Note: the PDK is modified. The flow below ran on IHP SG13G2 with a modified .lib file, in which the cells' delays, pin capacitances and power were randomly rescaled. The results are therefore not those of the original IHP SG13G2. The other PDK files (.lef, .gds, wire RC) are unchanged.

<file path="src/rtl/seg_value_formatter.sv">
// Binary 0..9999 -> four 7-segment masks via sequential double-dabble, handed to the display driver.
// Optional macro SEG_COLON_EN adds colon_i, which drives digits_o[1][7].
module seg_value_formatter #(
  parameter bit BLANK_LEADING_ZEROS = 1'b1,
  parameter bit SKIP_UNCHANGED      = 1'b1
) (
  input  logic        clk_i,
  input  logic        porb_i,
  input  logic        sync_reset_i,
  input  logic [13:0] value_i,
  input  logic        value_valid_i,
`ifdef SEG_COLON_EN
  input  logic        colon_i,
`endif
  input  logic        busy_i,
  output logic [7:0]  digits_o [0:3],
  output logic        disp_strobe_o,
  output logic        ready_o,
  output logic        overflow_o
);

  typedef enum logic [2:0] {
    S_IDLE,
    S_CONVERT,
    S_ENCODE,
    S_WAIT_DRV,
    S_STROBE
  } state_t;

  state_t          state_reg;
  logic            pend_reg;
  logic [13:0]     pend_val_reg;
  logic [29:0]     dd_reg;        // {bcd[15:0], binary[13:0]}
  logic [3:0]      step_reg;
  logic            ovf_reg;
  logic [3:0][7:0] enc_reg;
  logic [3:0][7:0] last_reg;
  logic [3:0][7:0] digits_reg;
  logic            strobe_reg;
  logic            overflow_reg;

  logic            capture;
  logic [15:0]     bcd_adj;
  logic [29:0]     dd_next;
  logic [3:0][7:0] enc_next;
  logic [3:0][7:0] enc_out;

  function automatic logic [7:0] seg_lut(input logic [3:0] d);
    case (d)
      4'd0:    seg_lut = 8'h3F;
      4'd1:    seg_lut = 8'h06;
      4'd2:    seg_lut = 8'h5B;
      4'd3:    seg_lut = 8'h4F;
      4'd4:    seg_lut = 8'h66;
      4'd5:    seg_lut = 8'h6D;
      4'd6:    seg_lut = 8'h7D;
      4'd7:    seg_lut = 8'h07;
      4'd8:    seg_lut = 8'h7F;
      4'd9:    seg_lut = 8'h6F;
      default: seg_lut = 8'h00;
    endcase
  endfunction

  genvar gi;
  generate
    for (gi = 0; gi < 4; gi++) begin : g_digit
      // Digit gi counts from the left, so its BCD nibble sits at dd_reg[29-4*gi -: 4].
      logic [3:0] bcd_digit;
      logic       lead_zero;
      assign bcd_digit = dd_reg[26-4*gi +: 4];
      assign lead_zero = (dd_reg[29 -: 4*(gi+1)] == '0);
      assign bcd_adj[4*gi +: 4] = (dd_reg[14+4*gi +: 4] >= 4'd5) ?
                                  dd_reg[14+4*gi +: 4] + 4'd3 : dd_reg[14+4*gi +: 4];
      assign enc_next[gi] = ovf_reg ? 8'h40 :
                            (BLANK_LEADING_ZEROS && (gi < 3) && lead_zero) ? 8'h00 :
                            seg_lut(bcd_digit);
      assign digits_o[gi] = digits_reg[gi];
    end
  endgenerate

  assign dd_next = {bcd_adj[14:0], dd_reg[13:0], 1'b0};

`ifdef SEG_COLON_EN
  logic colon_seen_reg;
  // A colon edge re-runs the pipeline so the new colon reaches the driver.
  assign capture = value_valid_i | (colon_i != colon_seen_reg);
  always_comb begin
    enc_out       = enc_reg;
    enc_out[1][7] = colon_i;
  end
`else
  assign capture = value_valid_i;
  assign enc_out = enc_reg;
`endif

  assign ready_o       = (state_reg == S_IDLE) && !pend_reg;
  assign disp_strobe_o = strobe_reg;
  assign overflow_o    = overflow_reg;

  always_ff @(posedge clk_i or negedge porb_i) begin
    if (!porb_i) begin
      state_reg    <= S_IDLE;
      pend_reg     <= 1'b0;
      pend_val_reg <= '0;
      dd_reg       <= '0;
      step_reg     <= '0;
      ovf_reg      <= 1'b0;
      enc_reg      <= '0;
      last_reg     <= '0;
      digits_reg   <= '0;
      strobe_reg   <= 1'b0;
      overflow_reg <= 1'b0;
`ifdef SEG_COLON_EN
      colon_seen_reg <= 1'b0;
`endif
    end else if (sync_reset_i) begin
      state_reg    <= S_IDLE;
      pend_reg     <= 1'b0;
      pend_val_reg <= '0;
      dd_reg       <= '0;
      step_reg     <= '0;
      ovf_reg      <= 1'b0;
      enc_reg      <= '0;
      last_reg     <= '0;
      digits_reg   <= '0;
      strobe_reg   <= 1'b0;
      overflow_reg <= 1'b0;
`ifdef SEG_COLON_EN
      colon_seen_reg <= 1'b0;
`endif
    end else begin
      strobe_reg <= 1'b0;
`ifdef SEG_COLON_EN
      colon_seen_reg <= colon_i;
`endif
      case (state_reg)
        S_IDLE: begin
          if (pend_reg) begin
            dd_reg    <= {16'd0, pend_val_reg};
            ovf_reg   <= (pend_val_reg > 14'd9999);
            step_reg  <= '0;
            pend_reg  <= 1'b0;
            state_reg <= S_CONVERT;
          end
        end
        S_CONVERT: begin
          dd_reg   <= dd_next;
          step_reg <= step_reg + 4'd1;
          if (step_reg == 4'd13) state_reg <= S_ENCODE;
        end
        S_ENCODE: begin
          enc_reg   <= enc_next;
          state_reg <= S_WAIT_DRV;
        end
        S_WAIT_DRV: begin
          if (!busy_i) begin
            if (SKIP_UNCHANGED && (enc_out == last_reg)) begin
              state_reg <= S_IDLE;
            end else begin
              digits_reg   <= enc_out;
              last_reg     <= enc_out;
              overflow_reg <= ovf_reg;
              strobe_reg   <= 1'b1;
              state_reg    <= S_STROBE;
            end
          end
        end
        S_STROBE: state_reg <= S_IDLE;
        default:  state_reg <= S_IDLE;
      endcase
      // Placed after the FSM so a capture coinciding with IDLE's consume keeps pend set.
      if (capture) pend_reg <= 1'b1;
      if (value_valid_i) pend_val_reg <= value_i;
    end
  end

endmodule

</file>
<file path="config.mk">
export PLATFORM = ihp-sg13g2
export DESIGN_NAME = seg_value_formatter
export DESIGN_NICKNAME = d
export VERILOG_FILES = /design/src/rtl/seg_value_formatter.sv
export SDC_FILE = /design/constraint.sdc
export NUM_CORES = 1
export LEC_CHECK = 0
export ABC_AREA = 1
export BUFFER_PORTS_ARGS = -buffer_cell sg13g2_buf_2
export CORE_ASPECT_RATIO = 1.1
export CORE_MARGIN = 24
export CORE_UTILIZATION = 57
export DETAILED_ROUTE_END_ITERATION = 10
export LIB_FILES = /design/modified/sg13g2_stdcell_typ_1p20V_25C.lib
export PLACE_DENSITY = 0.76
export SYNTH_ARGS = -nofsm -noshare
export SYNTH_HDL_FRONTEND = slang
export SYNTH_SLANG_ARGS = --single-unit
</file>
<file path="constraint.sdc">
create_clock -name clk_i -period 1.9 [get_ports clk_i]
set_clock_uncertainty 0.2 [all_clocks]
set_input_delay 0.285 -clock clk_i [delete_from_list [all_inputs] [get_ports clk_i]]
set_output_delay 0.285 -clock clk_i [all_outputs]
set_load 0.005 [all_outputs]
</file>
<file path="ihp-sg13g2_excerpts/config.mk">
# Some lines of ihp-sg13g2/config.mk
# The design's config.mk overrides what is set with ?=.
export DONT_USE_CELLS += \
sg13g2_lgcp_1 \
sg13g2_sighold \
sg13g2_slgcp_1 \
sg13g2_dfrbp_2
export MIN_ROUTING_LAYER    ?= Metal2
export MAX_ROUTING_LAYER    ?= Metal5
</file>
<file path="ihp-sg13g2_excerpts/tech.lef">
# Some lines of ihp-sg13g2/lef/sg13g2_tech.lef
LAYER Metal1
  TYPE ROUTING ;
  DIRECTION HORIZONTAL ;
  PITCH 0.42 ;
  WIDTH 0.16 ;
END Metal1
LAYER Metal2
  TYPE ROUTING ;
  DIRECTION VERTICAL ;
  PITCH 0.48 ;
  WIDTH 0.20 ;
END Metal2
LAYER Metal3
  TYPE ROUTING ;
  DIRECTION HORIZONTAL ;
  PITCH 0.42 ;
  WIDTH 0.20 ;
END Metal3
LAYER Metal4
  TYPE ROUTING ;
  DIRECTION VERTICAL ;
  PITCH 0.48 ;
  WIDTH 0.20 ;
END Metal4
LAYER Metal5
  TYPE ROUTING ;
  DIRECTION HORIZONTAL ;
  PITCH 0.42 ;
  WIDTH 0.20 ;
END Metal5
# Some lines of ihp-sg13g2/lef/sg13g2_stdcell.lef
SITE CoreSite
  CLASS CORE ;
  SIZE 0.48 BY 3.78 ;
END CoreSite
</file>
<file path="ihp-sg13g2_excerpts/setRC.tcl">
# Some lines of ihp-sg13g2/setRC.tcl
# Resistance in kohm and capacitance in pF, per um of wire. Final timing uses extracted values instead.
set_layer_rc -layer Metal2 -resistance 2.53519E-03 -capacitance 1.69121E-04
set_layer_rc -layer Metal3 -resistance 1.54329E-03 -capacitance 1.82832E-04
set_layer_rc -layer Metal4 -resistance 6.31424E-04 -capacitance 1.66454E-04
set_layer_rc -layer Metal5 -resistance 6.84051E-04 -capacitance 8.57431E-05
set_wire_rc -signal -resistance 2.07259E-03 -capacitance 1.73072E-04
set_wire_rc -clock -resistance 2.48603E-03 -capacitance 1.44812E-04
</file>
<file path="ihp-sg13g2_excerpts/modified/cells.lib">
/* modified .lib: these are not the original PDK's values */
/* An excerpt, not the whole library; the values are the modified ones that the flow read. It holds,
   for a selection of cell families, the type with the most instances after synthesis (run 1). It
   also covers part of the worst setup path after synthesis (run 1). Delay tables are given for some
   arcs of that path, cut to the rows and columns near its slews and loads. Where several tables fit
   an arc's edges, the slowest sets its delay; tables that set no delay on this path are left out.
   Further tables are examples, with their first few index points only. Everything else is left out.
   */
/* /design/modified/sg13g2_stdcell_typ_1p20V_25C.lib (modified) */
library (sg13g2_stdcell_typ_1p20V_25C) {
  delay_model : table_lookup;
  capacitive_load_unit (1,pf);
  leakage_power_unit : "1pW";
  time_unit : "1ns";
  voltage_unit : "1V";
  input_threshold_pct_fall : 50;
  input_threshold_pct_rise : 50;
  nom_voltage : 1.2;
  output_threshold_pct_fall : 50;
  output_threshold_pct_rise : 50;
  slew_lower_threshold_pct_fall : 20;
  slew_lower_threshold_pct_rise : 20;
  slew_upper_threshold_pct_fall : 80;
  slew_upper_threshold_pct_rise : 80;
  power_lut_template (POWER_7x7ds1) {
    variable_1 : input_transition_time;
    variable_2 : total_output_net_capacitance;
  }
  lu_table_template (TIMING_DELAY_7x7ds1) {
    variable_1 : input_net_transition;
    variable_2 : total_output_net_capacitance;
  }
  power_lut_template (passive_POWER_7x1ds1) {
    variable_1 : input_transition_time;
  }
  cell (sg13g2_a21oi_1) {
    area : 9.072;
    cell_leakage_power : 157.978;
    pin (Y) {
      direction : "output";
      function : "!((A1*A2)+B1)";
      timing () {
        related_pin : "A1";
        timing_sense : negative_unate;
        timing_type : combinational;
        cell_rise (TIMING_DELAY_7x7ds1) {
          index_1 ("0.0186, 0.0966");
          index_2 ("0.001, 0.0234");
          values ( \
            "0.045972, 0.175129", \
            "0.0711948, 0.206939" \
          );
        }
      }
    }
    pin (A1) {
      direction : "input";
      capacitance : 0.00310434;
    }
    pin (A2) {
      direction : "input";
      capacitance : 0.00314097;
    }
    pin (B1) {
      direction : "input";
      capacitance : 0.00296464;
    }
  }
  cell (sg13g2_and2_1) {
    area : 9.072;
    cell_leakage_power : 227.056;
    pin (X) {
      direction : "output";
      function : "(A*B)";
      timing () {
        related_pin : "A";
        timing_sense : positive_unate;
        timing_type : combinational;
        cell_rise (TIMING_DELAY_7x7ds1) {
          index_1 ("0.0186, 0.0966");
          index_2 ("0.001, 0.0234");
          values ( \
            "0.0888387, 0.18101", \
            "0.131973, 0.225448" \
          );
        }
      }
    }
    pin (A) {
      direction : "input";
      capacitance : 0.00223745;
    }
    pin (B) {
      direction : "input";
      capacitance : 0.00223179;
    }
  }
  cell (sg13g2_buf_1) {
    area : 7.2576;
    cell_leakage_power : 257.039;
    pin (X) {
      direction : "output";
      function : "A";
    }
    pin (A) {
      direction : "input";
      capacitance : 0.00203705;
    }
  }
  cell (sg13g2_buf_16) {
    area : 45.36;
    pin (X) {
      direction : "output";
      function : "A";
      timing () {
        related_pin : "A";
        timing_sense : positive_unate;
        timing_type : combinational;
        cell_fall (TIMING_DELAY_7x7ds1) {
          index_1 ("0.0186, 0.0966");
          index_2 ("0.001, 0.3744, 0.624");
          values ( \
            "0.060598, 0.124378, 0.1587", \
            "0.0961507, 0.161172, 0.19541" \
          );
        }
      }
    }
    pin (A) {
      direction : "input";
      capacitance : 0.0153449;
    }
  }
  cell (sg13g2_dfrbpq_1) {
    area : 48.9888;
    cell_leakage_power : 587.093;
    pin (Q) {
      direction : "output";
      function : "IQ";
      timing () {
        related_pin : "CLK";
        timing_sense : non_unate;
        timing_type : rising_edge;
        cell_rise (TIMING_DELAY_7x7ds1) {
          index_1 ("0.0186, 0.0966");
          index_2 ("0.001, 0.0234, 0.039");
          values ( \
            "0.168817, 0.23928, 0.286062", \
            "0.209394, 0.280478, 0.327385" \
          );
        }
      }
    }
    pin (CLK) {
      direction : "input";
      capacitance : 0.00196647;
      internal_power () {
        rise_power (passive_POWER_7x1ds1) {
          index_1 ("0.0186, 0.0966, 0.174");
          values ( \
            "0.0153551, 0.0148181, 0.0148548" \
          );
        }
      }
    }
    pin (D) {
      direction : "input";
      capacitance : 0.00100793;
    }
    pin (RESET_B) {
      direction : "input";
      capacitance : 0.00361153;
    }
    ff (IQ,IQN) {
      clear : "RESET_B'";
      clocked_on : "CLK";
      next_state : "D";
    }
  }
  cell (sg13g2_inv_1) {
    area : 5.4432;
    cell_leakage_power : 142.387;
    pin (Y) {
      direction : "output";
      function : "!(A)";
    }
    pin (A) {
      direction : "input";
      capacitance : 0.00298215;
    }
  }
  cell (sg13g2_inv_2) {
    area : 7.2576;
    pin (Y) {
      direction : "output";
      function : "!(A)";
      timing () {
        related_pin : "A";
        timing_sense : negative_unate;
        timing_type : combinational;
        cell_fall (TIMING_DELAY_7x7ds1) {
          index_1 ("0.0186, 0.0966");
          index_2 ("0.001, 0.0468, 0.078");
          values ( \
            "0.0256081, 0.106067, 0.157111", \
            "0.0506428, 0.173529, 0.229459" \
          );
        }
      }
    }
    pin (A) {
      direction : "input";
      capacitance : 0.00590188;
    }
  }
  cell (sg13g2_inv_4) {
    area : 10.8864;
    pin (Y) {
      direction : "output";
      function : "!(A)";
      timing () {
        related_pin : "A";
        timing_sense : negative_unate;
        timing_type : combinational;
        cell_fall (TIMING_DELAY_7x7ds1) {
          index_1 ("0.0186, 0.0966, 0.174");
          index_2 ("0.001, 0.0936, 0.156");
          values ( \
            "0.0240716, 0.106729, 0.158276", \
            "0.0473308, 0.174162, 0.230238", \
            "0.0591022, 0.224408, 0.290623" \
          );
        }
      }
    }
    pin (A) {
      direction : "input";
      capacitance : 0.0116699;
    }
  }
  cell (sg13g2_nand2_1) {
    area : 7.2576;
    cell_leakage_power : 90.1826;
    pin (Y) {
      direction : "output";
      function : "!(A*B)";
      timing () {
        related_pin : "A";
        timing_sense : negative_unate;
        timing_type : combinational;
        cell_rise (TIMING_DELAY_7x7ds1) {
          index_1 ("0.0186, 0.0966");
          index_2 ("0.001, 0.0234, 0.039");
          values ( \
            "0.0218093, 0.0833859, 0.124892", \
            "0.0419574, 0.124332, 0.167319" \
          );
        }
      }
      internal_power () {
        related_pin : "B";
        rise_power (POWER_7x7ds1) {
          index_1 ("0.0186, 0.0966");
          index_2 ("0.001, 0.0234");
          values ( \
            "0.00164961, 0.00177438", \
            "0.0015206, 0.00165926" \
          );
        }
      }
    }
    pin (A) {
      direction : "input";
      capacitance : 0.0031168;
    }
    pin (B) {
      direction : "input";
      capacitance : 0.00321637;
    }
  }
  cell (sg13g2_nor2_1) {
    area : 7.2576;
    cell_leakage_power : 119.41;
    pin (Y) {
      direction : "output";
      function : "!(A+B)";
    }
    pin (A) {
      direction : "input";
      capacitance : 0.00285824;
    }
    pin (B) {
      direction : "input";
      capacitance : 0.00274392;
    }
  }
  cell (sg13g2_nor2_2) {
    area : 10.8864;
    pin (Y) {
      direction : "output";
      function : "!(A+B)";
      timing () {
        related_pin : "A";
        timing_sense : negative_unate;
        timing_type : combinational;
        cell_rise (TIMING_DELAY_7x7ds1) {
          index_1 ("0.0186, 0.0966, 0.174");
          index_2 ("0.001, 0.0234");
          values ( \
            "0.0496372, 0.133816", \
            "0.0790374, 0.172491", \
            "0.0939839, 0.20252" \
          );
        }
      }
    }
    pin (A) {
      direction : "input";
      capacitance : 0.00545512;
    }
    pin (B) {
      direction : "input";
      capacitance : 0.00526806;
    }
  }
  cell (sg13g2_nor2b_2) {
    area : 12.7008;
    pin (Y) {
      direction : "output";
      function : "!(A+!B_N)";
      timing () {
        related_pin : "A";
        timing_sense : negative_unate;
        timing_type : combinational;
        cell_rise (TIMING_DELAY_7x7ds1) {
          index_1 ("0.0186, 0.0966");
          index_2 ("0.001, 0.0468");
          values ( \
            "0.0387096, 0.210317", \
            "0.0646447, 0.254826" \
          );
        }
      }
    }
    pin (A) {
      direction : "input";
      capacitance : 0.00533135;
    }
    pin (B_N) {
      direction : "input";
      capacitance : 0.00251964;
    }
  }
  cell (sg13g2_o21ai_1) {
    area : 9.072;
    cell_leakage_power : 208.956;
    pin (Y) {
      direction : "output";
      function : "!((A1+A2)*B1)";
      timing () {
        related_pin : "B1";
        timing_sense : negative_unate;
        timing_type : combinational;
        when : "(!A1 * A2)";
        cell_rise (TIMING_DELAY_7x7ds1) {
          index_1 ("0.0186, 0.0966");
          index_2 ("0.001, 0.0234");
          values ( \
            "0.0390548, 0.154756", \
            "0.0744881, 0.219411" \
          );
        }
        cell_fall (TIMING_DELAY_7x7ds1) {
          index_1 ("0.0186, 0.0966");
          index_2 ("0.001, 0.0234");
          values ( \
            "0.0454934, 0.186877", \
            "0.0764649, 0.245708" \
          );
        }
      }
      internal_power () {
        related_pin : "B1";
        rise_power (POWER_7x7ds1) {
          index_1 ("0.0186, 0.0966");
          index_2 ("0.001, 0.0234, 0.039");
          values ( \
            "0.00150174, 0.00195714, 0.00195038", \
            "0.00136574, 0.00174785, 0.0017824" \
          );
        }
      }
    }
    pin (A1) {
      direction : "input";
      capacitance : 0.00262981;
    }
    pin (A2) {
      direction : "input";
      capacitance : 0.00260567;
    }
    pin (B1) {
      direction : "input";
      capacitance : 0.00250351;
    }
  }
  cell (sg13g2_tielo) {
    area : 7.2576;
    cell_leakage_power : 133.629;
    pin (L_LO) {
      direction : "output";
      function : "0";
    }
  }
  cell (sg13g2_xor2_1) {
    area : 14.5152;
    cell_leakage_power : 419.535;
    pin (X) {
      direction : "output";
      function : "(A^B)";
      timing () {
        related_pin : "A";
        timing_sense : non_unate;
        timing_type : combinational;
        cell_rise (TIMING_DELAY_7x7ds1) {
          index_1 ("0.0186, 0.0966");
          index_2 ("0.001, 0.0234, 0.039");
          values ( \
            "0.0892638, 0.289814, 0.42717", \
            "0.132756, 0.340126, 0.477929" \
          );
        }
      }
    }
    pin (A) {
      direction : "input";
      capacitance : 0.00586018;
    }
    pin (B) {
      direction : "input";
      capacitance : 0.00523832;
    }
  }
}
</file>
Results with the modified .lib:
== Word-level counts from Yosys, hierarchy flattened ==
Memories as Yosys holds them, arrays and structs flattened.
Index checks and enable logic that the tools add are counted.
Cells by class
  add/subtract/negate cells: 5
  magnitude comparators: 5
  equal/unequal tests: 10
  mux-type cells: 45
  reduce and logical (&&, ||, !) cells: 17
Operators with widths (count)
  $mux W32: 6
  $mux W30: 2
  $pmux W30 S2: 1
  $mux W8: 7
  $eq A32 B32 Y1: 1
  $mux W14: 2
  $mux W4: 5
  $mux W3: 6
  $ge A4 B3 Y1 const B: 4
  $gt A14 B14 Y1 const B: 1
  $mux W1: 14
  $add A4 B2 Y4 const B: 3
  $logic_not A12 Y1: 1
  $pmux W3 S4: 1
  $reduce_bool A2 Y1: 5
  $ne A3 B3 Y1 const B: 3
  $logic_not A8 Y1: 1
  $pmux W4 S2: 1
  $eq A3 B2 Y1 const B: 2
  $reduce_and A3 Y1: 2
  $reduce_bool A3 Y1: 2
  $add A4 B1 Y4 const B: 1
  $eq A4 B4 Y1 const B: 1
  $logic_not A4 Y1: 1
  7 further kinds: 9
Storage, ports and cells
  register bits: 119
  memory bits (read-only): 448
  bits of input ports: 19
  output and inout bits: 35
  word-level logic and storage cells: 102
  memories: 4
Memories
  (no name shown): depth 16, bits a word 7, rd ports 1, clocked after Yosys merged registers in 0, wr ports 0, RTL line 49  | case (d)
  (no name shown): depth 16, bits a word 7, rd ports 1, clocked after Yosys merged registers in 0, wr ports 0, RTL line 49
  (no name shown): depth 16, bits a word 7, rd ports 1, clocked after Yosys merged registers in 0, wr ports 0, RTL line 49
  (no name shown): depth 16, bits a word 7, rd ports 1, clocked after Yosys merged registers in 0, wr ports 0, RTL line 49

== Longest topological paths before layout ==
Gate-level depths: netlist (run 1).
  depth in word-level cells: 5
  gate-level depth with buffers: 14
  gate-level depth less buffers: 12

== Worst setup path before layout (run 1) ==
No wires, ideal clock.
  path kind: input to register
  start point: input port sync_reset_i
  end point: register enc_reg, in the netlist enc_out[9]
  setup time: 0.148 ns
  arrival time: 1.053 ns
  required time: 1.552 ns
  setup slack: 0.500 ns
  cell stages on the path: 9
  buffers on the path: 1
  path through: buf_16 > nor2_2 > nor2b_2 > inv_4 > nor2_2 > inv_2 > nor2b_2 > o21ai_1 > o21ai_1
On the way
  longest elaborated chain between the ends: 1
  elaborated cells between the ends (all ways): 2
  classes of those cells: mux (1); reduce/logical (1)
Ends and longest elaborated chain
  start, declared: RTL line 9  | input logic sync_reset_i,
  $mux W32 or $reduce_bool A2 Y1 (tied branches)
  end signal, assigned: RTL line 152  | enc_reg <= enc_next;
  end, declared: RTL line 36  | logic [3:0][7:0] enc_reg;
Parallel ways exist; a longest one is shown, timed or not.
A chain may end at the register's enable or synchronous reset.

== Final worst setup path (run 1) ==
  start point: register state_reg[2]
  end point: register digits_reg, in the netlist digits_o[10]
On the way
  longest elaborated chain between the ends: 3
Ends and longest elaborated chain
  start, declared: RTL line 30  | state_t state_reg;
  start signal, assigned: RTL line 102  | state_reg <= S_IDLE;
  start signal, assigned: RTL line 117  | state_reg <= S_IDLE;
  start signal, assigned: RTL line 143  | state_reg <= S_CONVERT;
  $eq A3 B2 Y1: RTL line 136  | case (state_reg)
  $reduce_bool A2 Y1 (no line)
  $reduce_and A3 Y1 (no line)
  end signal, assigned: RTL line 160  | digits_reg <= enc_out;
  end, declared: RTL line 38  | logic [3:0][7:0] digits_reg;
Every way passes these cells.

== Use of the excerpt's cells after synthesis (run 1) ==
Cells by type
  nand2_1: count 163, total area 1183.0 µm²
  dfrbpq_1: count 111, total area 5437.8 µm²
  inv_1: count 89, total area 484.4 µm²
  o21ai_1: count 78, total area 707.6 µm²
  a21oi_1: count 56, total area 508.0 µm²
  nor2_1: count 53, total area 384.7 µm²
  buf_1: count 21, total area 152.4 µm²
  nor2_2: count 10, total area 108.9 µm²
  inv_2: count 10, total area 72.6 µm²
  inv_4: count 3, total area 32.7 µm²
  xor2_1: count 2, total area 29.0 µm²
  nor2b_2: count 2, total area 25.4 µm²
  buf_16: count 1, total area 45.4 µm²
  and2_1: count 1, total area 9.1 µm²
  tielo: count 1, total area 7.3 µm²
  types not in the excerpt (13): count 162, total area 1710.8 µm²
  all cells: count 763, total area 10898.9 µm²

== Slew, load and delay along the worst setup path after synthesis (run 1) ==
No wires, ideal clock.
Launch
  path kind: input to register
  arrival at the input port: 0.2850 ns
Arcs
  buf_16: arc A->X, edges fall->fall, input transition 0.0000 ns, load capacitance 0.0336 pF, cell delay 0.0577 ns
  nor2_2: arc A->Y, edges fall->rise, input transition 0.0208 ns, load capacitance 0.0059 pF, cell delay 0.0691 ns
  nor2b_2: arc B_N->Y, edges rise->rise, input transition 0.0599 ns, load capacitance 0.0119 pF, cell delay 0.1649 ns
  inv_4: arc A->Y, edges rise->fall, input transition 0.0904 ns, load capacitance 0.0214 pF, cell delay 0.0726 ns
  nor2_2: arc A->Y, edges fall->rise, input transition 0.0508 ns, load capacitance 0.0123 pF, cell delay 0.1063 ns
  inv_2: arc A->Y, edges rise->fall, input transition 0.0916 ns, load capacitance 0.0081 pF, cell delay 0.0676 ns
  nor2b_2: arc A->Y, edges fall->rise, input transition 0.0460 ns, load capacitance 0.0115 pF, cell delay 0.0885 ns
  o21ai_1: arc B1->Y, edges rise->fall, input transition 0.0870 ns, load capacitance 0.0024 pF, cell delay 0.0833 ns
  o21ai_1: arc B1->Y, edges fall->rise, input transition 0.0594 ns, load capacitance 0.0010 pF, cell delay 0.0576 ns
End of the path
  arrival time: 1.0526 ns
  required time: 1.5521 ns
  setup slack: 0.4995 ns

Results with the modified .lib:
==> flow_summary.json, run 1 <==
{
  "start_util_pct": 59.3,
  "track_usage_pct": 7.74,
  "synth_seq_area_share_pct": 49.9,
  "crit_required_ps": 1840,
  "drcViolationCount": 0,
  "routed_wl_um": 19600,
  "drt-initial-drc-count": 337,
  "reg2reg_from": "state_reg[2]",
  "syn-mean-instance-area_um2": 14.3,
  "clk_pin_slew_ps": 30,
  "rsz0062_at_grt": "false",
  "dieArea_um2": 34700,
  "fin_nets": 883,
  "cts-root-buf": "buf_8",
  "seq_power_share_pct": 64.5,
  "slew_violations": 0,
  "wl_per_cell_um": 22.7,
  "max-vdd-ir-drop_mv": 10.1,
  "grt_pass1_vias": 5044,
  "period_minus_slack_ps": 1710,
  "rows": 37,
  "cts-resized-gates": 0,
  "path_class": "flip-flop to flip-flop",
  "post-place-ws_ps": 185,
  "violations": "max-fanout violations",
  "crit_arrival_ps": 1650,
  "synthCells": 763,
  "cp-end-kind": "flip-flop",
  "diodes": 0,
  "fmax_ghz": 0.584,
  "ys_ff_latch": 111,
  "dp_hpwl_um": 15400,
  "tritoncts": "built",
  "startpoint_type": "flip-flop",
  "finalSetupViolCount": 0,
  "largest_reg_flops": 30,
  "synth_top_area_share_pct": 49.9,
  "hold_end": "pend_val_reg[13]",
  "die_w_um": 180,
  "grt_pass1_wl_um": 31100,
  "drv_fanout": 1,
  "ff2ff_setup_slack_ps": 190,
  "leakagePower_uw": 0.949,
  "synth_top_area_cell": "dfrbpq_1",
  "hold_viol_final": 0,
  "powerDensity_nw_per_um2": 639,
  "holdPathStages": 3,
  "max_stage_delay_ps": 220,
  "vias": 5226,
  "ioPinCount": 54,
  "io_buffer_count": 49,
  "gr-total-overflow": 0,
  "fin_tns_setup_ps": 0,
  "metal4_wirelength_um": 778,
  "fin_crit_sh_pct": 90.1,
  "synth_cell_types": 28,
  "clk_path_buf_depth": 2,
  "setup_ws_ps": 187,
  "wirelength_metal2_um": 10400,
  "dr.pass1.iters": 5,
  "ys_top_cells_by_area": "dfrbpq_1, nand2_1, o21ai_1",
  "p_int_uw": 6360,
  "netlist_area_um2": 10900,
  "crit_start": "state_reg[2]",
  "cp.buffers_inverters": 3,
  "critical_path.cell_chain": "nor2_1, inv_2, nor2_1, nand2_1, nand3_1, nor2_2, buf_2, buf_1, nand4_1, nand2_1",
  "synthToLayoutAreaGrowth_pct": 12.1,
  "cp_slowest_cell": "dfrbpq_1",
  "htreeDepth": 4,
  "fp.dieH_um": 193,
  "maxSlewHeadroom_pct": 85.9,
  "route.metal3.wl_um": 8410,
  "hold_slack_ps": 19.0,
  "clkSinkCount": 111,
  "status": "finished, violations left",
  "gp_congestion": 0.491,
  "antenna_found_initial": 0,
  "clock_latency_ps": 270,
  "hold_class": "input pin to flip-flop",
  "min-delay-start": "value_i[13]",
  "yosysWarnings": 1,
  "worstMarginPinSlew_ps": 354,
  "taps": 0,
  "yosysMostFrequentCell": "nand2_1",
  "numCtsBuffers": 17,
  "sw_frac_of_total_pct": 18.5,
  "cp_max_fo": 8,
  "route.antenna.remaining_nets": 0,
  "max_cap_viol_count": 0,
  "crit_family": "simple AND/OR/NAND/NOR gates",
  "p_sw_uw": 1440,
  "core_um2": 18400,
  "ys_top_cells_by_count": "nand2_1, dfrbpq_1, inv_1",
  "drt-vias-per-instance": 6.06,
  "ys.flop_type": "dfrbpq_1",
  "drive_gt1_share_pct": 12.3,
  "r2r-end": "digits_o[10]",
  "reg2regPathDepth": 10,
  "power_frac_comb_pct": 14.6,
  "clkPwrFrac_pct": 20.9,
  "grt_max_degree": 17
}
==> how the worst max path moves through the flow <==
stage / endpoint / depth (start not counted)
after global routing: digits_o[6] / 13
after global placement: digits_o[3] / 14
after CTS: digits_o[6] / 14
after detailed placement: digits_o[5] / 14
final: digits_o[10] / 10
after floorplan: enc_out[9] / 9
==> layout make-up <==
type	instances	area [µm²]
sequential	111	5440
tie	4	29.0
fill	901	6180
clock buffer	18	757
multi-input combinational	508	4390
timing repair buffer	120	1010
inverter	102	590
==> power groups by stage <==
stage | registers (µW) | logic, µW | clock network (µW)
after floorplan | 5030 | 866 | 0
after global placement | 5060 | 1080 | 0
after detailed placement | 5060 | 1110 | 0
after CTS | 5030 | 1130 | 1670
after global routing | 5050 | 1290 | 1740
final | 5030 | 1140 | 1630
==> tightest hold or removal path, cell delays in order <==
cell and delay, ps:
buf_2 50, inv_1 40, a22oi_1 60
==> through the flow <==
step / std cells / util [%] / cell area [µm²] / power (µW)
final: 863 / 66.4 / 12200 / 7800
after global routing: 863 / 66.4 / 12200 / 8070
after CTS: 861 / 66.3 / 12200 / 7820
after detailed placement: 842 / 62.1 / 11400 / 6180
after global placement: 842 / 62.1 / 11400 / 6130
after floorplan: 766 / - / 10900 / 5900
==> per-layer routing <==
metal / share of wire, % / global-route usage [%]
Metal5: 0.092 / 0
Metal4: 4.0 / 0
Metal3: 43 / 11.7
Metal2: 53 / 20.2
==> cells in the final DEF (no fill, tap or decap), types with 35 or more instances in the layout <==
master / netlist / layout
nand2_1: 163 / 163
nand3_1: 52 / 52
nor2_1: 53 / 53
buf_1: 21 / 62
o21ai_1: 78 / 78
dfrbpq_1: 111 / 111
nand4_1: 35 / 35
inv_1: 89 / 89
buf_2: 6 / 56
a21oi_1: 56 / 56
==> cell families (layout without fill, tap and decap cells) <==
kind of cell / Yosys count / in the layout / synth area share, %
AO/OA/AOI/OAI: 148 / 148 / 12.7
XOR/XNOR: 2 / 2 / 0.266
buffers and inverters: 143 / 240 / 9.79
flip-flops: 111 / 111 / 49.9
other: 1 / 4 / 0.0666
AND/OR/NAND/NOR: 358 / 358 / 27.3
==> what timing repair did <==
item	CTS	global route
hold buffers	1	0
setup endpoints to repair	0	4
setup buffers	0	2
hold endpoints to repair	1	0
No activity file was read; power rests on OpenSTA's default activity.
==> run 2, diff against run 1 <==
--- a/config.mk
+++ b/config.mk
@@ -9,10 +9,10 @@
 export BUFFER_PORTS_ARGS = -buffer_cell sg13g2_buf_2
 export CORE_ASPECT_RATIO = 1.1
 export CORE_MARGIN = 24
-export CORE_UTILIZATION = 57
+export CORE_UTILIZATION = 54
 export DETAILED_ROUTE_END_ITERATION = 10
 export LIB_FILES = /design/modified/sg13g2_stdcell_typ_1p20V_25C.lib
-export PLACE_DENSITY = 0.76
+export PLACE_DENSITY = 0.75
 export SYNTH_ARGS = -nofsm -noshare
 export SYNTH_HDL_FRONTEND = slang
 export SYNTH_SLANG_ARGS = --single-unit
==> constraint.sdc (replaced) <==
create_clock -name clk_i -period 1.4 [get_ports clk_i]
set_clock_uncertainty 0.2 [all_clocks]
set_input_delay 0.21 -clock clk_i [delete_from_list [all_inputs] [get_ports clk_i]]
set_output_delay 0.21 -clock clk_i [all_outputs]
set_load 0.005 [all_outputs]
Results with the modified .lib:
==> run 2 against run 1 <==
Utilization grew 5.6 points. Design area grew 15%. Count of clock-buffer cells in the layout is the same. The run ends with max-fanout violations, negative setup slack unresolved.
==> flow_summary.json, run 2 (synthesis gave the netlist of run 1 again) <==
{
  "clock_latency_ps": 270,
  "ioPinCount": 54,
  "gr-total-overflow": 0,
  "drv_fanout": 1,
  "clk_pin_slew_ps": 30,
  "vias": 5933,
  "final_cell_mix": "buf_1, nand2_1, dfrbpq_1",
  "synthToLayoutAreaGrowth_pct": 28.5,
  "gp_congestion": 0.505,
  "slew_violations": 0,
  "final_cells": 1014,
  "drcViolationCount": 0,
  "cp_max_fo": 8,
  "start_util_pct": 56.1,
  "grt_max_degree": 17,
  "die_w_um": 183,
  "fin_nets": 1034,
  "drive_gt1_share_pct": 20.9,
  "fmax_ghz": 0.657,
  "worstMarginPinSlew_ps": 250,
  "fin_area_um2": 14000,
  "max-vdd-ir-drop_mv": 20.0,
  "path_class": "flip-flop to flip-flop",
  "fin_tns_setup_ps": -2420,
  "rows": 38,
  "postPlaceCellArea_um2": 12400,
  "hold_class": "input pin to flip-flop",
  "max_cap_viol_count": 0,
  "powerDensity_nw_per_um2": 807,
  "clkSinkCount": 111,
  "finalSetupViolCount": 37,
  "taps": 0,
  "dp_hpwl_um": 16900,
  "hold_viol_final": 0,
  "violations": "max-fanout violations, negative setup slack",
  "antenna_found_initial": 0,
  "place_inst": 957,
  "period_minus_slack_ps": 1520,
  "track_usage_pct": 8.21,
  "drt-vias-per-instance": 5.85,
  "maxSlewHeadroom_pct": 90.0,
  "utilization_pct": 72.0,
  "fp.dieH_um": 197,
  "multi_input_area_um2": 4570,
  "setup_ws_ps": -122,
  "io_buffer_count": 49,
  "numCtsBuffers": 17,
  "crit_arrival_ps": 1460,
  "htreeDepth": 4,
  "cp-end-kind": "flip-flop",
  "cts-root-buf": "buf_8",
  "grt_pass1_wl_um": 34800,
  "route.antenna.remaining_nets": 0,
  "drt-initial-drc-count": 427,
  "diodes": 0,
  "tritoncts": "built",
  "status": "finished, violations left",
  "crit_required_ps": 1340,
  "clk_path_buf_depth": 2,
  "fin_crit_sh_pct": 109,
  "final_common_cell": "buf_1",
  "rsz0062_at_grt": "true",
  "dieArea_um2": 36100,
  "dr.pass1.iters": 5,
  "grt_pass1_vias": 5737,
  "seqCellArea_um2": 5460,
  "routed_wl_um": 22400,
  "leakagePower_uw": 0.911,
  "startpoint_type": "flip-flop",
  "fillCellCount": 867,
  "core_um2": 19400,
  "wl_per_cell_um": 22.1,
  "largest_reg_flops": 30
}
==> run 2: changes by cell type in the layout (fill, tap and decap cells not counted), sizes merged <==
| cell | delta |
|---|---|
| buf | +136 |
| dlygate4sd3 | +15 |
==> run 2: layer usage <==
| metal | routed length [µm] | share of wire [%] | GRT usage (%) | up-vias |
|---|---|---|---|---|
| Metal1 | - | - | - | 3076 |
| Metal2 | 11700 | 52 | 21.0 | 2660 |
| Metal3 | 9540 | 43 | 12.7 | 195 |
| Metal4 | 1110 | 5.0 | 0.111 | 2 |
| Metal5 | 3 | 0.013 | 0 | - |
==> run 2: final timing paths <==
path | slack, ps | depth (start not counted) | start | end
setup / recovery | -120 | 11 | enc_out[28] | digits_o[8]
hold / removal | 120 | 4 | sync_reset_i | state_reg[2]
setup reg to reg | -120 | 11 | enc_out[28] | digits_o[8]
hold reg to reg | 130 | 2 | pend_val_reg[3] | pend_val_reg[3]
max in group asynchronous | 270 | 4 | porb_i | digits_o[29]
min in group asynchronous | 320 | 2 | porb_i | disp_strobe_o
==> run 2: where the power goes <==
part | internal (µW) | switching, µW
combinational | 921 | 1320
sequential | 6690 | 134
clock | 1490 | 743
total | 9100 | 2200
==> run 2: area by class of cell <==
type                       count  area share (%)
multi-input combinational    508            32.6
tie                            4           0.207
clock buffer                  18            5.40
timing repair buffer         271            18.3
inverter                     102            4.43
sequential                   111            39.0
==> run 2: through the flow <==
| stage | hold slack [ps] | total power (µW) | worst slack, ps |
|---|---|---|---|
| detailed placement | 117 | 8660 | -159 |
| floorplan | 89.8 | 8000 | 70.5 |
| CTS | 89.1 | 11000 | -96.2 |
| finish | 117 | 11300 | -122 |
| global route | 122 | 11700 | -190 |
| global placement | 97.3 | 8600 | -88.3 |
==> run 2: critical path, stage by stage, from the launching register on <==
cell      delay (ps)
dfrbpq_2         210
inv_4             40
buf_2             70
o21ai_1          160
nor2_1           110
nand2_1           60
nor2_2            40
nand2_2           40
buf_1            120
buf_2            150
nand4_1          120
nand2_1           70
==> run 2: timing repair <==
item,CTS,global route
endpoints found under the setup margin,54,79
hold buffers,16,0
resized for setup,21,84
pin swaps,2,22
setup buffers,5,20
endpoints found under the hold margin,17,0
==> run 3, diff against run 2 <==
--- a/config.mk
+++ b/config.mk
@@ -12,7 +12,7 @@
 export CORE_UTILIZATION = 54
 export DETAILED_ROUTE_END_ITERATION = 10
 export LIB_FILES = /design/modified/sg13g2_stdcell_typ_1p20V_25C.lib
-export PLACE_DENSITY = 0.75
+export PLACE_DENSITY = 0.78
 export SYNTH_ARGS = -nofsm -noshare
 export SYNTH_HDL_FRONTEND = slang
 export SYNTH_SLANG_ARGS = --single-unit
Results with the modified .lib:
==> run 3 against run 2 <==
The run still ends with max-fanout violations, negative setup slack unresolved. Die area unchanged. Utilization up 0.40 points. Sequential cell count unchanged. Worst hold slack worse by 110 ps. Via count up 2.1%. Non-clock buffer count up 12. Design area up 0.56%. Worst setup slack worse by 2.2 ps. Cell count up 1.2%. First-iteration DRC count up 0.70%. Critical path depth up 2. Maximum frequency down 0.14%. Critical path type unchanged. Highest routed layer unchanged.
==> flow_summary.json, run 3 (synthesis gave the netlist of run 1 again) <==
{
  "status": "finished, violations left",
  "violations": "max-fanout violations, negative setup slack",
  "grt_pass1_wl_um": 36200,
  "grt_max_degree": 17,
  "wirelength_metal2_um": 12800,
  "routed_wl_um": 23800,
  "hold_class": "input pin to asynchronous set/reset pin",
  "final_cell_mix": "buf_1, nand2_1, dfrbpq_1",
  "drcViolationCount": 0,
  "fin_nets": 1046,
  "drt-vias-per-instance": 5.90,
  "cp_max_fo": 8,
  "cts-root-buf": "buf_8",
  "core_um2": 19400,
  "finalSetupViolCount": 47,
  "reg2regPathDepth": 13,
  "dieArea_um2": 36100,
  "largest_reg_flops": 30,
  "leakagePower_uw": 0.898,
  "seqCellArea_um2": 5460,
  "drt-initial-drc-count": 430,
  "hold_viol_final": 0,
  "worstMarginPinSlew_ps": 247,
  "fin_crit_sh_pct": 109,
  "startpoint_type": "flip-flop",
  "crit_end": "digits_o[10]",
  "gp_congestion": 0.529,
  "fin_area_um2": 14100,
  "setup_ws_ps": -124,
  "max-vdd-ir-drop_mv": 30.8,
  "final_common_cell": "buf_1",
  "grt_pass1_vias": 5770,
  "numCtsBuffers": 17,
  "postPlaceCellArea_um2": 12400,
  "tritoncts": "built",
  "rsz0062_at_grt": "true",
  "taps": 0,
  "clock_latency_ps": 270,
  "io_buffer_count": 49,
  "cp-end-kind": "flip-flop",
  "path_class": "flip-flop to flip-flop",
  "crit_start": "enc_out[4]",
  "track_usage_pct": 8.60,
  "wl_per_cell_um": 23.2,
  "r2r-end": "digits_o[10]",
  "fillCellCount": 886,
  "max_cap_viol_count": 0,
  "antenna_found_initial": 0,
  "route.antenna.remaining_nets": 0,
  "clkSinkCount": 111,
  "clk_pin_slew_ps": 30,
  "drv_fanout": 1,
  "post-place-ws_ps": -359,
  "maxSlewHeadroom_pct": 90.1,
  "route.metal3.wl_um": 9540,
  "crit_required_ps": 1340,
  "ioPinCount": 54,
  "die_w_um": 183,
  "dr.pass1.iters": 5,
  "crit_arrival_ps": 1460,
  "diodes": 0,
  "drive_gt1_share_pct": 20.2,
  "rows": 38,
  "ff2ff_setup_slack_ps": -120,
  "multi_input_area_um2": 4530,
  "fp.dieH_um": 197,
  "place_inst": 964,
  "htreeDepth": 4,
  "clk_path_buf_depth": 2,
  "metal4_wirelength_um": 1400,
  "powerDensity_nw_per_um2": 795,
  "reg2reg_from": "enc_out[4]",
  "gr-total-overflow": 0,
  "start_util_pct": 56.1,
  "final_cells": 1026,
  "synthToLayoutAreaGrowth_pct": 29.2,
  "vias": 6057,
  "dp_hpwl_um": 17400,
  "slew_violations": 0,
  "fmax_ghz": 0.656,
  "period_minus_slack_ps": 1520
}
run 3: cell types whose count changed in the layout (fill, tap and decap cells not counted), moves of 3 or more:
cell,change
buf_1,+5
buf_4,+4
a21oi_1,+3
a21oi_2,-3
buf_2,+3
inv_1,+3
inv_2,-3
nand2_1,+3
nand2_2,-3
nor2_1,+3
nor2_2,-3
run 3: worst min path at each step:
| stage | to | slack, ps | startpoint |
|---|---|---|---|
| 2_1_floorplan | pend_val_reg[13] | 90 | value_valid_i |
| 3_3_place_gp | overflow_o | 100 | overflow_o |
| 4_1_cts | disp_strobe_o | 5 | porb_i |
| 5_1_grt | disp_strobe_o | 20 | porb_i |
| 6_report | disp_strobe_o | 9 | porb_i |
| 3_5_place_dp | overflow_o | 100 | overflow_o |
run 3: worst max-delay path, cell delays in order, from the launching register on:
cell      delay [ps]
dfrbpq_1         200
inv_1             90
nand2b_1          80
nand2_1           50
nand2_1           60
nor2_2           110
nand2_2           60
nor2_2            80
nand2_2           50
nand3_1           60
buf_8            100
buf_16            70
nand3_1           90
nand2_1           70
run 3: repair_timing:
action | in CTS | in global routing
setup buffers | 9 | 21
endpoints found under the hold margin | 14 | 0
hold buffers | 15 | 0
endpoints found under the setup margin | 45 | 76
resized for setup | 34 | 71
pin swaps | 5 | 24
run 3: power by group:
group / internal, µW / total [µW] / switching (µW)
sequential: 6690 / 6820 / 132
combinational: 844 / 2130 / 1290
clock: 1490 / 2250 / 757
run 3: cell type report:
| cell class | instances | share of cell area (%) |
|---|---|---|
| Multi-Input combinational cell | 508 | 32.1 |
| Clock buffer | 18 | 5.37 |
| Tie cell | 4 | 0.206 |
| Timing Repair Buffer | 283 | 19.1 |
| Sequential cell | 111 | 38.8 |
| Inverter | 102 | 4.37 |
run 3: metrics by stage:
step	power (µW)	setup TNS, ps	util, %	hold WS (ps)
floorplan	8000	0	-	89.8
finish	11200	-3020	72.4	9.44
global placement	8530	-3490	63.9	97.6
global route	11600	-8490	72.4	23.8
detailed placement	8610	-7490	64.0	97.7
CTS	11000	-2190	70.3	4.61
run 3: layer usage:
metal   part of all wire, %  GRT usage, %
Metal4                  5.9         0.420
Metal5                0.029             0
Metal2                   54          22.7
Metal3                   40          12.5
